$ cat config.mk
export PLATFORM = asap7
export DESIGN_NAME = lc3_fetch
export DESIGN_NICKNAME = d
export VERILOG_FILES = /design/src/rtl/lc3_pkg.sv /design/src/rtl/adder_16.sv /design/src/rtl/lc3_fetch.sv
export SDC_FILE = /design/constraint.sdc
export NUM_CORES = 1
export LEC_CHECK = 0
export BUFFER_PORTS_ARGS = -buffer_cell BUFx2_ASAP7_75t_R
export CAP_MARGIN = 20
export CELL_PAD_IN_SITES_DETAIL_PLACEMENT = 2
export CELL_PAD_IN_SITES_GLOBAL_PLACEMENT = 2
export CORE_UTILIZATION = 33
export CORNER = BC
export DETAILED_ROUTE_END_ITERATION = 8
export HOLD_SLACK_MARGIN = 6.0
export PLACE_DENSITY_LB_ADDON = 0.1
export SLEW_MARGIN = 40
export SYNTH_ARGS = -nofsm -noshare
export SYNTH_HDL_FRONTEND = slang
export SYNTH_HIERARCHICAL = 1
export SYNTH_MINIMUM_KEEP_SIZE = 0
export SYNTH_SLANG_ARGS = --single-unit
$ cat constraint.sdc
# times in ps, capacitances in fF
create_clock -name clk -period 240 [get_ports clk]
set_input_delay 36 -clock clk [delete_from_list [all_inputs] [get_ports clk]]
set_output_delay 36 -clock clk [all_outputs]
set_load 2 [all_outputs]
$ cat src/rtl/lc3_pkg.sv
// Shared LC-3 datapath constants and the fetch-stage state encoding.
package lc3_pkg;

  localparam int          WORD_W       = 16;
  localparam logic [15:0] LC3_RESET_PC = 16'h3000;

  typedef enum logic [1:0] {
    ST_IDLE  = 2'b00,
    ST_REQ   = 2'b01,
    ST_FAULT = 2'b10
  } fetch_state_e;

endpackage

$ cat src/rtl/adder_16.sv
// 16-bit modulo-2^16 adder shared by the LC-3 datapath (PC+1, PC+offset).
module adder_16 (
  input  logic [15:0] in_a_i,
  input  logic [15:0] in_b_i,
  output logic [15:0] sum_o
);

  assign sum_o = in_a_i + in_b_i;

endmodule

$ cat src/rtl/lc3_fetch.sv
// LC-3 instruction fetch stage: owns PC, issues one memory read per fetch, captures IR.
// Optional build macro LC3_FETCH_STALL_CNT_EN adds a saturating stall_cnt_o output.
module lc3_fetch
  import lc3_pkg::*;
#(
  parameter logic [15:0] RESET_PC    = LC3_RESET_PC,
  parameter int          TIMEOUT_CYC = 255
) (
  input  logic              clk,
  input  logic              rst_n,
  input  logic              fetch_go_i,
  input  logic              pc_ld_i,
  input  logic              pc_src_i,
  input  logic [WORD_W-1:0] addr_sum_i,
  input  logic [WORD_W-1:0] bus_in_i,
  output logic              mem_req_o,
  output logic [WORD_W-1:0] mem_addr_o,
  input  logic              mem_ready_i,
  input  logic [WORD_W-1:0] mem_rdata_i,
  output logic [WORD_W-1:0] ir_o,
  output logic              ir_valid_o,
  output logic [WORD_W-1:0] pc_o,
  output logic              busy_o,
  output logic              fault_o
`ifdef LC3_FETCH_STALL_CNT_EN
  ,output logic [31:0]      stall_cnt_o
`endif
);

  // Counter value on the last permitted wait cycle; one more miss means fault.
  localparam logic [15:0] TO_LAST = 16'(TIMEOUT_CYC - 1);

  fetch_state_e      state_q, state_d;
  logic [WORD_W-1:0] pc_q, pc_d;
  logic [WORD_W-1:0] ir_q, ir_d;
  logic              ir_valid_q, ir_valid_d;
  logic              mem_req_q, mem_req_d;
  logic [WORD_W-1:0] mem_addr_q, mem_addr_d;
  logic              fault_q, fault_d;
  logic [15:0]       cnt_q, cnt_d;
  logic [WORD_W-1:0] pc_inc_s;

  adder_16 u_pc_inc (
    .in_a_i (pc_q),
    .in_b_i (16'h0001),
    .sum_o  (pc_inc_s)
  );

  always_comb begin
    state_d    = state_q;
    pc_d       = pc_q;
    ir_d       = ir_q;
    ir_valid_d = 1'b0;
    mem_req_d  = mem_req_q;
    mem_addr_d = mem_addr_q;
    fault_d    = fault_q;
    cnt_d      = cnt_q;
    case (state_q)
      ST_IDLE: begin
        mem_req_d = 1'b0;
        cnt_d     = 16'd0;
        if (pc_ld_i) begin
          pc_d = pc_src_i ? bus_in_i : addr_sum_i;
        end else begin
          pc_d = pc_q;
        end
        // A same-cycle PC load feeds the address of the fetch it launches.
        if (fetch_go_i) begin
          state_d    = ST_REQ;
          mem_req_d  = 1'b1;
          mem_addr_d = pc_d;
        end else begin
          state_d = ST_IDLE;
        end
      end
      ST_REQ: begin
        if (mem_ready_i) begin
          ir_d       = mem_rdata_i;
          pc_d       = pc_inc_s;
          ir_valid_d = 1'b1;
          mem_req_d  = 1'b0;
          cnt_d      = 16'd0;
          state_d    = ST_IDLE;
        end else if (cnt_q == TO_LAST) begin
          mem_req_d = 1'b0;
          fault_d   = 1'b1;
          cnt_d     = cnt_q + 16'd1;
          state_d   = ST_FAULT;
        end else begin
          cnt_d = cnt_q + 16'd1;
        end
      end
      ST_FAULT: begin
        mem_req_d = 1'b0;
        fault_d   = 1'b1;
      end
      default: begin
        mem_req_d = 1'b0;
        state_d   = ST_IDLE;
      end
    endcase
  end

  always_ff @(posedge clk or negedge rst_n) begin
    if (!rst_n) begin
      state_q    <= ST_IDLE;
      pc_q       <= RESET_PC;
      ir_q       <= 16'h0000;
      ir_valid_q <= 1'b0;
      mem_req_q  <= 1'b0;
      mem_addr_q <= 16'h0000;
      fault_q    <= 1'b0;
      cnt_q      <= 16'd0;
    end else begin
      state_q    <= state_d;
      pc_q       <= pc_d;
      ir_q       <= ir_d;
      ir_valid_q <= ir_valid_d;
      mem_req_q  <= mem_req_d;
      mem_addr_q <= mem_addr_d;
      fault_q    <= fault_d;
      cnt_q      <= cnt_d;
    end
  end

  assign mem_req_o  = mem_req_q;
  assign busy_o     = mem_req_q;
  assign mem_addr_o = mem_addr_q;
  assign ir_o       = ir_q;
  assign ir_valid_o = ir_valid_q;
  assign pc_o       = pc_q;
  assign fault_o    = fault_q;

`ifdef LC3_FETCH_STALL_CNT_EN
  logic [31:0] stall_q, stall_d;

  always_comb begin
    stall_d = stall_q;
    if ((state_q == ST_REQ) && !mem_ready_i && (stall_q != 32'hFFFF_FFFF)) begin
      stall_d = stall_q + 32'd1;
    end else begin
      stall_d = stall_q;
    end
  end

  always_ff @(posedge clk or negedge rst_n) begin
    if (!rst_n) begin
      stall_q <= 32'd0;
    end else begin
      stall_q <= stall_d;
    end
  end

  assign stall_cnt_o = stall_q;
`endif

endmodule
==> results.toml, run 1 <==
[run_status]
outcome = "complete, but fails checks"
violations = "negative setup slack"

[power_and_ir_drop]
power.density_nw_per_um2 = 7985
finalPower_mw = 0.7327
peakVddDrop_mv = 2.906
p_leak_nw = 55.79

[setup_path]
rrSetupSlack_ps = -16
r2r-end = "pc_o[13]"
crit_arrival_ps = 291
critPathCaptureType = "flop"
crit_chain = "INVx2 -> BUFx3 -> AO222x2 -> OA211x2 -> AO32x1 -> AO221x1 -> AOI21x1 -> XNOR2x1 -> AO21x1 -> OA21x2"
startpoint_type = "flop"
crit_path_max_incr_delay_ps = 48
r2r-start = "pc_o[0]"
crit_slowest_cell = "DFFASRHQNx1"
r2r_cells = 10
crit_type = "flop to flop"
cp.required_ps = 275
critPathMaxFanout = 4

[timing]
fin_skew_ps = 3.967
holdWs_ps = 10.08
worst_pin_slew_ps = 111.6
rsz0062_at_grt = "true"
relSlewSlack = 0.6513
setup_viol = 8
finalHoldViolCount = 0
min_period_over_period = 1.066
final.setup.tns_ps = -73.60
fmax_mhz = 3909
worst_slack_ps = -15.85
drv_slew = 0
finalCriticalPeriod_ps = 255.8

[cts]
clockRootBuffer = "BUFx4"
clk_latency_ps = 49
clockBufferDepth = 2
cts_tree = "built"
cts_buffers = 9
clock_sink_count = 69
ctsResizeCount = 0
clk_pin_slew_worst_paths_ps = 20
htree_levels = 3

[die]
die_h_um = 16.60
io_pins = 106
design.die.area_um2 = 275.7
core_area_um2 = 207.9
die_x_um = 16.60
rows = 53
initial_core_util = 0.3386

[job]
cap_viol_max_count = 0

[worst_hold_path]
holdCritPathClass = "input port to flop"
hold_start = "mem_rdata_i[5]"
hold_depth = 3
whs_endpoint = "ir_o[5]"

[finish]
final_nets = 865
n_fill_cell = 1430
diodes = 0
final_area_um2 = 91.77
area_delta_synth_final_pct = 30.39
drive_above_1_share = 0.3693

[synth]
ys_seq_area_frac = 0.3717
avgSynthCellArea_um2 = 0.1308
yosys.area.top_type = "DFFASRHQNx1"
ys_warn_count = 33
synthDistinctLibCells = 37
async_flop_share = 1.000
synthCells = 538
ys_ff_latch = 69
synth_most_common_cell = "INVx1"
synth_top_area_frac = 0.3717
netlist_area_um2 = 70.38
synth_top_flop_cell = "DFFASRHQNx1"
synthTopCellsByArea = "DFFASRHQNx1, AO21x1, INVx1"
synthTopCellsByCount = "INVx1, AO21x1, DFFASRHQNx1"

[placed_design]
placed_cell_area_um2 = 87.92
port-buffer-count = 105
place_hpwl_um = 1436
routabilityCongestion = 0.5484
place_ws_ps = -15.39

[drt]
wirelength_um = 1860
drt_iter0_drc = 152
wl_m3_um = 817
via_per_inst = 6.260
antenna_left = 0
wl_m2_um = 867
dr.pass1.iters = 4
avgRoutedWirePerCell_um = 2.020
wl_m4_um = 117
dr.max_layer_used = "M5"
drc = 0
dr_total_vias = 5765

[global_routing]
grt_max_degree = 34
grt_pass1_wl_um = 2967
grt_pass1_vias = 5778
grt_usage = 0.08264
grt_overflow = 0
## area by class of cell
cell class	instances	area (um2)	share of cell area
multi-input cells	351	38.33	0.4177
flip-flops and latches	69	26.16	0.2850
repair buffers	166	12.83	0.1398
tie cells	124	5.424	0.05910
inverters	89	3.907	0.04258
well taps	106	3.091	0.03368
clock inverters	7	1.108	0.01207
clock buffers	9	0.9185	0.01001
## worst max-delay path, delay by kind of cell (launching register included)
kind / cells / cell delay (ps)
AOI/OAI and AO/OA: 7 / 153
xor gates and xnor gates: 1 / 16
buffers and inverters: 2 / 25
DFF: 1 / 48
## cell usage in the layout (no fill, tap or decap), drive strengths merged, types with 9 or more instances in the layout
master and count:
BUF 175, INV 94, AO21 87, TIEHI 72, DFFASRHQN 69, TIELO 52
NOR2 36, AND2 23, AOI21 21, OA21 21, NAND2 20, OA211 19
XOR2 19, AOI211 17, MAJ 13, OR4 12, XNOR2 11, OAI21 9
## worst max path at each step
stage / to / startpoint / cells after the start
after floorplan: pc_o[14] / pc_o[0] / 11
after global placement: pc_o[14] / pc_o[0] / 11
after detailed placement: pc_o[14] / pc_o[0] / 11
after CTS: pc_o[13] / pc_o[0] / 10
after global routing: pc_o[13] / pc_o[0] / 10
final: pc_o[13] / pc_o[0] / 10
## power by group
part / internal [mW] / switching (mW) / leakage, nW
logic: 0.0555 / 0.0702 / 46.6
clock network: 0.112 / 0.190 / 1.22
registers: 0.304 / 0 / 8.00
total: 0.472 / 0.261 / 55.8
## per-layer routing
metal	vias up	GRT usage
M2	3231	0.2098
M6	0	0
M7	-	0
M3	240	0.1519
M1	2233	-
M5	0	0.02126
M4	61	0.02181
## flip-flops by register name, indices dropped and copies added, names as in the netlist
register / count
state_q: 2
busy_o: 1
pc_o: 16
ir_valid_o: 1
mem_addr_o: 16
cnt_q: 16
ir_o: 16
fault_o: 1
## stage by stage
| stage | util | std cells |
|---|---|---|
| 6_report | 0.4415 | 921 |
| 5_1_grt | 0.4415 | 921 |
| 4_1_cts | 0.4399 | 917 |
| 3_5_place_dp | 0.4230 | 881 |
| 3_3_place_gp | 0.4230 | 881 |
| 2_1_floorplan | - | 660 |
## kinds of logic (layout without fill, tap and decap cells)
family	Yosys count	in the layout	synth area share
AOI/OAI and AO/OA	188	188	0.2931
and+or+nand+nor	119	119	0.1550
buffers and inverters	116	271	0.08328
DFF	69	69	0.3717
xor gates and xnor gates	30	30	0.06857
adders and majority gates	14	14	0.02714
other	2	124	0.001243
## what timing repair did
item / CTS / global route
pin swaps: 4 / 6
setup buffers: 2 / 3
gates cloned: 0 / 0
endpoints found under the setup margin: 7 / 8
endpoints found under the hold margin: 39 / 3
hold buffers: 18 / 1
(Power assumes the default switching activity.)
==> run 2, diff against run 1 <==
--- a/config.mk
+++ b/config.mk
@@ -9,14 +9,13 @@
 export CAP_MARGIN = 20
 export CELL_PAD_IN_SITES_DETAIL_PLACEMENT = 2
 export CELL_PAD_IN_SITES_GLOBAL_PLACEMENT = 2
-export CORE_UTILIZATION = 33
+export CORE_UTILIZATION = 32
 export CORNER = BC
+export CTS_BUF_LIST = BUFx2_ASAP7_75t_R
 export DETAILED_ROUTE_END_ITERATION = 8
 export HOLD_SLACK_MARGIN = 6.0
 export PLACE_DENSITY_LB_ADDON = 0.1
 export SLEW_MARGIN = 40
 export SYNTH_ARGS = -nofsm -noshare
 export SYNTH_HDL_FRONTEND = slang
-export SYNTH_HIERARCHICAL = 1
-export SYNTH_MINIMUM_KEEP_SIZE = 0
 export SYNTH_SLANG_ARGS = --single-unit
==> run 2 against run 1 <==
  * The flow now finishes without violations
  * Routed wire length down 10%
  * Register-to-register slack better by 28 ps
  * Hold slack worse by 0.11 ps
  * Global-route usage up 0.11 points
  * Final cell count down 19%
  * Combinational power rose to 4.8 times the previous value
  * Critical path depth down 5
  * Critical endpoint is now pc_o[15]
  * Sequential power up 83%
  * Non-clock buffer count down 21
  * Sequential share of layout area up 6.3 points
  * Synthesized area down 17%
==> results.toml, run 2 <==
[drt]
wirelength_um = 1666
dr.pass1.iters = 4
drc = 0
antenna_left = 0
drt_iter0_drc = 111
dr_total_vias = 4938
avgRoutedWirePerCell_um = 2.227
via_per_inst = 6.602

[worst_hold_path]
whs_endpoint = "ir_o[9]"
holdCritPathClass = "input port to flop"
hold_start = "mem_rdata_i[9]"
hold_depth = 3

[cts]
clock_sink_count = 69
clk_pin_slew_worst_paths_ps = 30
htree_levels = 3
cts_buffers = 9
ctsResizeCount = 0
clockRootBuffer = "BUFx2"
cts_setup_buffers = 0
clk_latency_ps = 50
cts_tree = "built"
clockBufferDepth = 2

[synth]
synth_most_common_cell = "INVx1"
synthTopCellsByCount = "INVx1, DFFASRHQNx1, AO21x1"
synth_top_flop_cell = "DFFASRHQNx1"
synth_top_area_frac = 0.4463
synthCells = 447
synthTopCellsByArea = "DFFASRHQNx1, AO21x1, INVx1"
ys_seq_area_frac = 0.4463
async_flop_share = 1.000
synthDistinctLibCells = 33
ys_warn_count = 1
avgSynthCellArea_um2 = 0.1311
yosys.area.top_type = "DFFASRHQNx1"
ys_ff_latch = 69
netlist_area_um2 = 58.61

[die]
rows = 49
die_x_um = 15.53
die_h_um = 15.53
io_pins = 106
design.die.area_um2 = 241.3
initial_core_util = 0.3282
core_area_um2 = 178.6

[setup_path]
critPathMaxFanout = 6
cp.required_ps = 276
startpoint_type = "flop"
critPathCaptureType = "flop"
crit_type = "flop to flop"
crit_arrival_ps = 263
rrSetupSlack_ps = 13
crit_slowest_cell = "DFFASRHQNx1"
r2r_cells = 5
path_delay_family = "simple AND/OR/NAND/NOR gates"
crit_path_max_incr_delay_ps = 52
r2r-start = "pc_o[4]"
path_buf_inv = 0
r2r-end = "pc_o[15]"
crit_chain = "OR5x2 -> OR3x2 -> OR5x1 -> NAND3x1 -> AND3x2"

[global_routing]
grt_overflow = 0
grt_pass1_wl_um = 2570
grt_max_degree = 33
grt_pass1_vias = 4825
grt_usage = 0.08370

[job]
cap_viol_max_count = 0

[power_and_ir_drop]
p_leak_nw = 34.91
peakVddDrop_mv = 3.685
power.density_nw_per_um2 = 19070

[timing]
rsz0062_at_grt = "false"
finalCriticalPeriod_ps = 227.4
setup_viol = 0
fmax_mhz = 4398
final.setup.tns_ps = 0
min_period_over_period = 0.9473
holdWs_ps = 9.972
relSlewSlack = 0.6862
finalHoldViolCount = 0
fin_skew_ps = 4.437
drv_slew = 0
worst_pin_slew_ps = 100.4

[finish]
layout_common_cells = "BUFx2, INVx1, DFFASRHQNx1, TIEHIx1, AO21x1"
final_nets = 699
drive_above_1_share = 0.3523
multi_input_area_um2 = 26.83
n_fill_cell = 1178
diodes = 0
final_area_um2 = 75.16
seq_area_um2 = 26.16
area_delta_synth_final_pct = 28.23
layout.cells.most_common = "BUFx2"

[run_status]
outcome = "completed"

[placed_design]
port-buffer-count = 105
placed_cell_area_um2 = 72.01
place_hpwl_um = 1281
routabilityCongestion = 0.5562
## run 2: changes by cell type in the layout (fill, tap and decap cells not counted), sizes merged, moves of 13 or more
cell	delta
AOI211	-16
MAJ	-13
BUF	-21
AO21	-34
XOR2	-19
NOR2	-14
TIELO	-52
## run 2: kinds of logic after synthesis
family / Yosys count / synth area share
AO/OA/AOI/OAI: 138 / 0.2500
buffers and inverters: 107 / 0.09527
AND/OR/NAND/NOR: 132 / 0.2077
flip-flops: 69 / 0.4463
other: 1 / 0.0007463
## run 2: routing by layer
layer | vias up | wire length (um) | global-route usage
M7 | - | 0 | 0
M6 | 0 | 0 | 0
M5 | 0 | 81 | 0.02654
M4 | 73 | 118 | 0.02538
M3 | 246 | 767 | 0.1584
M2 | 2789 | 698 | 0.2008
M1 | 1830 | - | -
## run 2: per-stage QoR
step | setup WS (ps) | total power [mW] | util | instances
2_1_floorplan | 20.18 | 0.9675 | - | 515
3_3_place_gp | 21.92 | 1.165 | 0.4032 | 713
3_5_place_dp | 20.20 | 1.174 | 0.4032 | 713
4_1_cts | 13.73 | 1.442 | 0.4192 | 744
5_1_grt | 7.474 | 1.491 | 0.4208 | 748
6_report | 12.64 | 1.433 | 0.4208 | 748
## run 2: repair_timing
| action | in CTS | in global routing |
|---|---|---|
| hold buffers | 15 | 4 |
| setup endpoints to repair | 0 | 0 |
| endpoints found under the hold margin | 28 | 4 |
## run 2: worst reg2reg max path, delay by kind of cell, from the launching register on
| family | cells | stage delay, ps |
|---|---|---|
| flip-flops | 1 | 52 |
| AND/OR/NAND/NOR | 5 | 163 |
## run 2: final cells by class
type | count | share of cell area
flip-flops and latches | 69 | 0.3480
inverters | 81 | 0.04714
multi-input cells | 270 | 0.3569
tie cells | 69 | 0.04016
clock inverters | 7 | 0.01474
clock buffers | 9 | 0.008729
well taps | 98 | 0.03802
repair buffers | 145 | 0.1463
## run 2: where the power goes
part | internal, mW | total, mW | switching [mW]
sequential | 0.478 | 0.557 | 0.0789
clock | 0.0756 | 0.266 | 0.191
combinational | 0.286 | 0.610 | 0.324
total | 0.839 | 1.43 | 0.594
## run 2: worst max path at each step
stage            start       end  slack [ps]  cells after the start
2_1_floorplan  pc_o[1]  pc_o[15]          20                      5
3_3_place_gp   pc_o[4]  pc_o[15]          22                      5
3_5_place_dp   pc_o[4]  pc_o[15]          20                      5
4_1_cts        pc_o[4]  pc_o[15]          14                      5
5_1_grt        pc_o[4]  pc_o[15]           7                      5
6_report       pc_o[4]  pc_o[15]          13                      5
==> run 3, diff against run 2 <==
--- a/config.mk
+++ b/config.mk
@@ -13,6 +13,7 @@
 export CORNER = BC
 export CTS_BUF_LIST = BUFx2_ASAP7_75t_R
 export DETAILED_ROUTE_END_ITERATION = 8
+export GPL_TIMING_DRIVEN = 0
 export HOLD_SLACK_MARGIN = 6.0
 export PLACE_DENSITY_LB_ADDON = 0.1
 export SLEW_MARGIN = 40
==> run 3 against run 2 <==
  * First-iteration DRC count down 4.5%
  * Combinational power about the same
  * Largest cell class unchanged
  * Critical path type unchanged
  * Clock power fell by 6%
==> results.toml, run 3 (same netlist as run 2, synthesis figures left out) <==
[timing]
drv_slew = 0
min_period_over_period = 0.9873
setup_viol = 0
finalHoldViolCount = 0
worst_pin_slew_ps = 87.72
fin_skew_ps = 4.434
worst_slack_ps = 3.057
rsz0062_at_grt = "true"
final.setup.tns_ps = 0
holdWs_ps = 15.68
fmax_mhz = 4220
relSlewSlack = 0.7259
finalCriticalPeriod_ps = 236.9

[setup_path]
critPathCaptureType = "flop"
crit_type = "flop to flop"
cp.required_ps = 278
startpoint_type = "flop"
critPathMaxFanout = 6
rrSetupSlack_ps = 3
r2r_cells = 5
crit_arrival_ps = 274
r2r-end = "pc_o[15]"
r2r-start = "pc_o[3]"

[finish]
area_delta_synth_final_pct = 28.98
diodes = 0
final_nets = 709
layout_common_cells = "BUFx2, INVx1, DFFASRHQNx1, TIEHIx1, AO21x1"
fin_util = 0.4233
drive_above_1_share = 0.3636
layout.cells.most_common = "BUFx2"

[drt]
dr_total_vias = 5009
drc = 0
avgRoutedWirePerCell_um = 2.207
dr.pass1.iters = 4
drt_iter0_drc = 106
via_per_inst = 6.608
antenna_left = 0
wirelength_um = 1673

[power_and_ir_drop]
finalPower_mw = 1.421
p_leak_nw = 35.23
power.density_nw_per_um2 = 18790
peakVddDrop_mv = 3.416

[global_routing]
grt_overflow = 0
grt_max_degree = 70
grt_pass1_vias = 4891
grt_pass1_wl_um = 2557
grt_usage = 0.08344

[worst_hold_path]
hold_start = "fetch_go_i"
whs_endpoint = "state_q[0]"
holdCritPathClass = "input port to flop"
hold_depth = 3

[placed_design]
place_hpwl_um = 1243
routabilityCongestion = 0.5628
place_ws_ps = 7.724
port-buffer-count = 105

[run_status]
outcome = "completed"

[cts]
cts_tree = "built"
cts_buffers = 9
clk_latency_ps = 50
clock_sink_count = 69
clockBufferDepth = 2
htree_levels = 3
clockRootBuffer = "BUFx2"
clk_pin_slew_worst_paths_ps = 29

[die]
die_x_um = 15.53
die_h_um = 15.53
core_area_um2 = 178.6
rows = 49
design.die.area_um2 = 241.3
io_pins = 106
initial_core_util = 0.3282

[job]
cap_viol_max_count = 0
==> run 3: cell types whose count changed in the layout (fill, tap and decap cells not counted), moves of 2 or more <==
| cell | before | now |
|---|---|---|
| CKINVDCx5p33 | 2 | 0 |
| INVx4 | 1 | 3 |
| BUFx3 | 19 | 8 |
| BUFx2 | 133 | 153 |
| INVx2 | 0 | 2 |
==> run 3: per-layer routing <==
metal  routed length [um]  track usage
M2                    714       0.2013
M3                    757       0.1572
M4                    121      0.01972
M5                     79      0.03158
M6                      0            0
M7                      0            0
==> run 3: report_power, final <==
group | leakage (nW) | internal (mW) | switching [mW]
registers | 7.75 | 0.478 | 0.0849
logic | 26.7 | 0.289 | 0.319
clock network | 0.832 | 0.0696 | 0.180
total | 35.2 | 0.837 | 0.584
==> run 3: area by class of cell <==
type / instances / area, um2
fillers: 1227 / 103.0
multi-input cells: 270 / 26.83
flip-flops and latches: 69 / 26.16
repair buffers: 129 / 9.885
inverters: 81 / 3.558
tie cells: 69 / 3.018
well taps: 98 / 2.858
plain buffers: 26 / 2.041
clock buffers: 9 / 0.6561
clock inverters: 7 / 0.5978
==> run 3: through the flow <==
step	cells	cell area, um2
final	758	75.60
after global routing	758	75.60
after CTS	746	74.24
after detailed placement	718	72.11
after global placement	718	72.10
after floorplan	515	61.59
==> run 3: repair_timing <==
item | CTS | global route
setup buffers | 0 | 2
hold endpoints to repair | 12 | 28
setup endpoints to repair | 0 | 5
hold buffers | 12 | 8
gates resized for setup | 0 | 1
==> run 3: worst max-delay path, stage by stage, from the launching register on <==
cell,delay (ps)
DFFASRHQNx1,60
OR5x2,52
OR3x2,34
OR5x1,40
NAND3x1,16
AND3x2,22
==> run 3: worst max-delay path by stage <==
stage / from / to / slack, ps / cells past startpoint
after floorplan: pc_o[1] / pc_o[15] / 20 / 5
after global placement: pc_o[3] / pc_o[15] / 8 / 5
after detailed placement: pc_o[1] / pc_o[15] / 8 / 5
after CTS: pc_o[1] / pc_o[15] / 3 / 5
after global routing: pc_o[3] / pc_o[15] / -2 / 5
final: pc_o[3] / pc_o[15] / 3 / 5
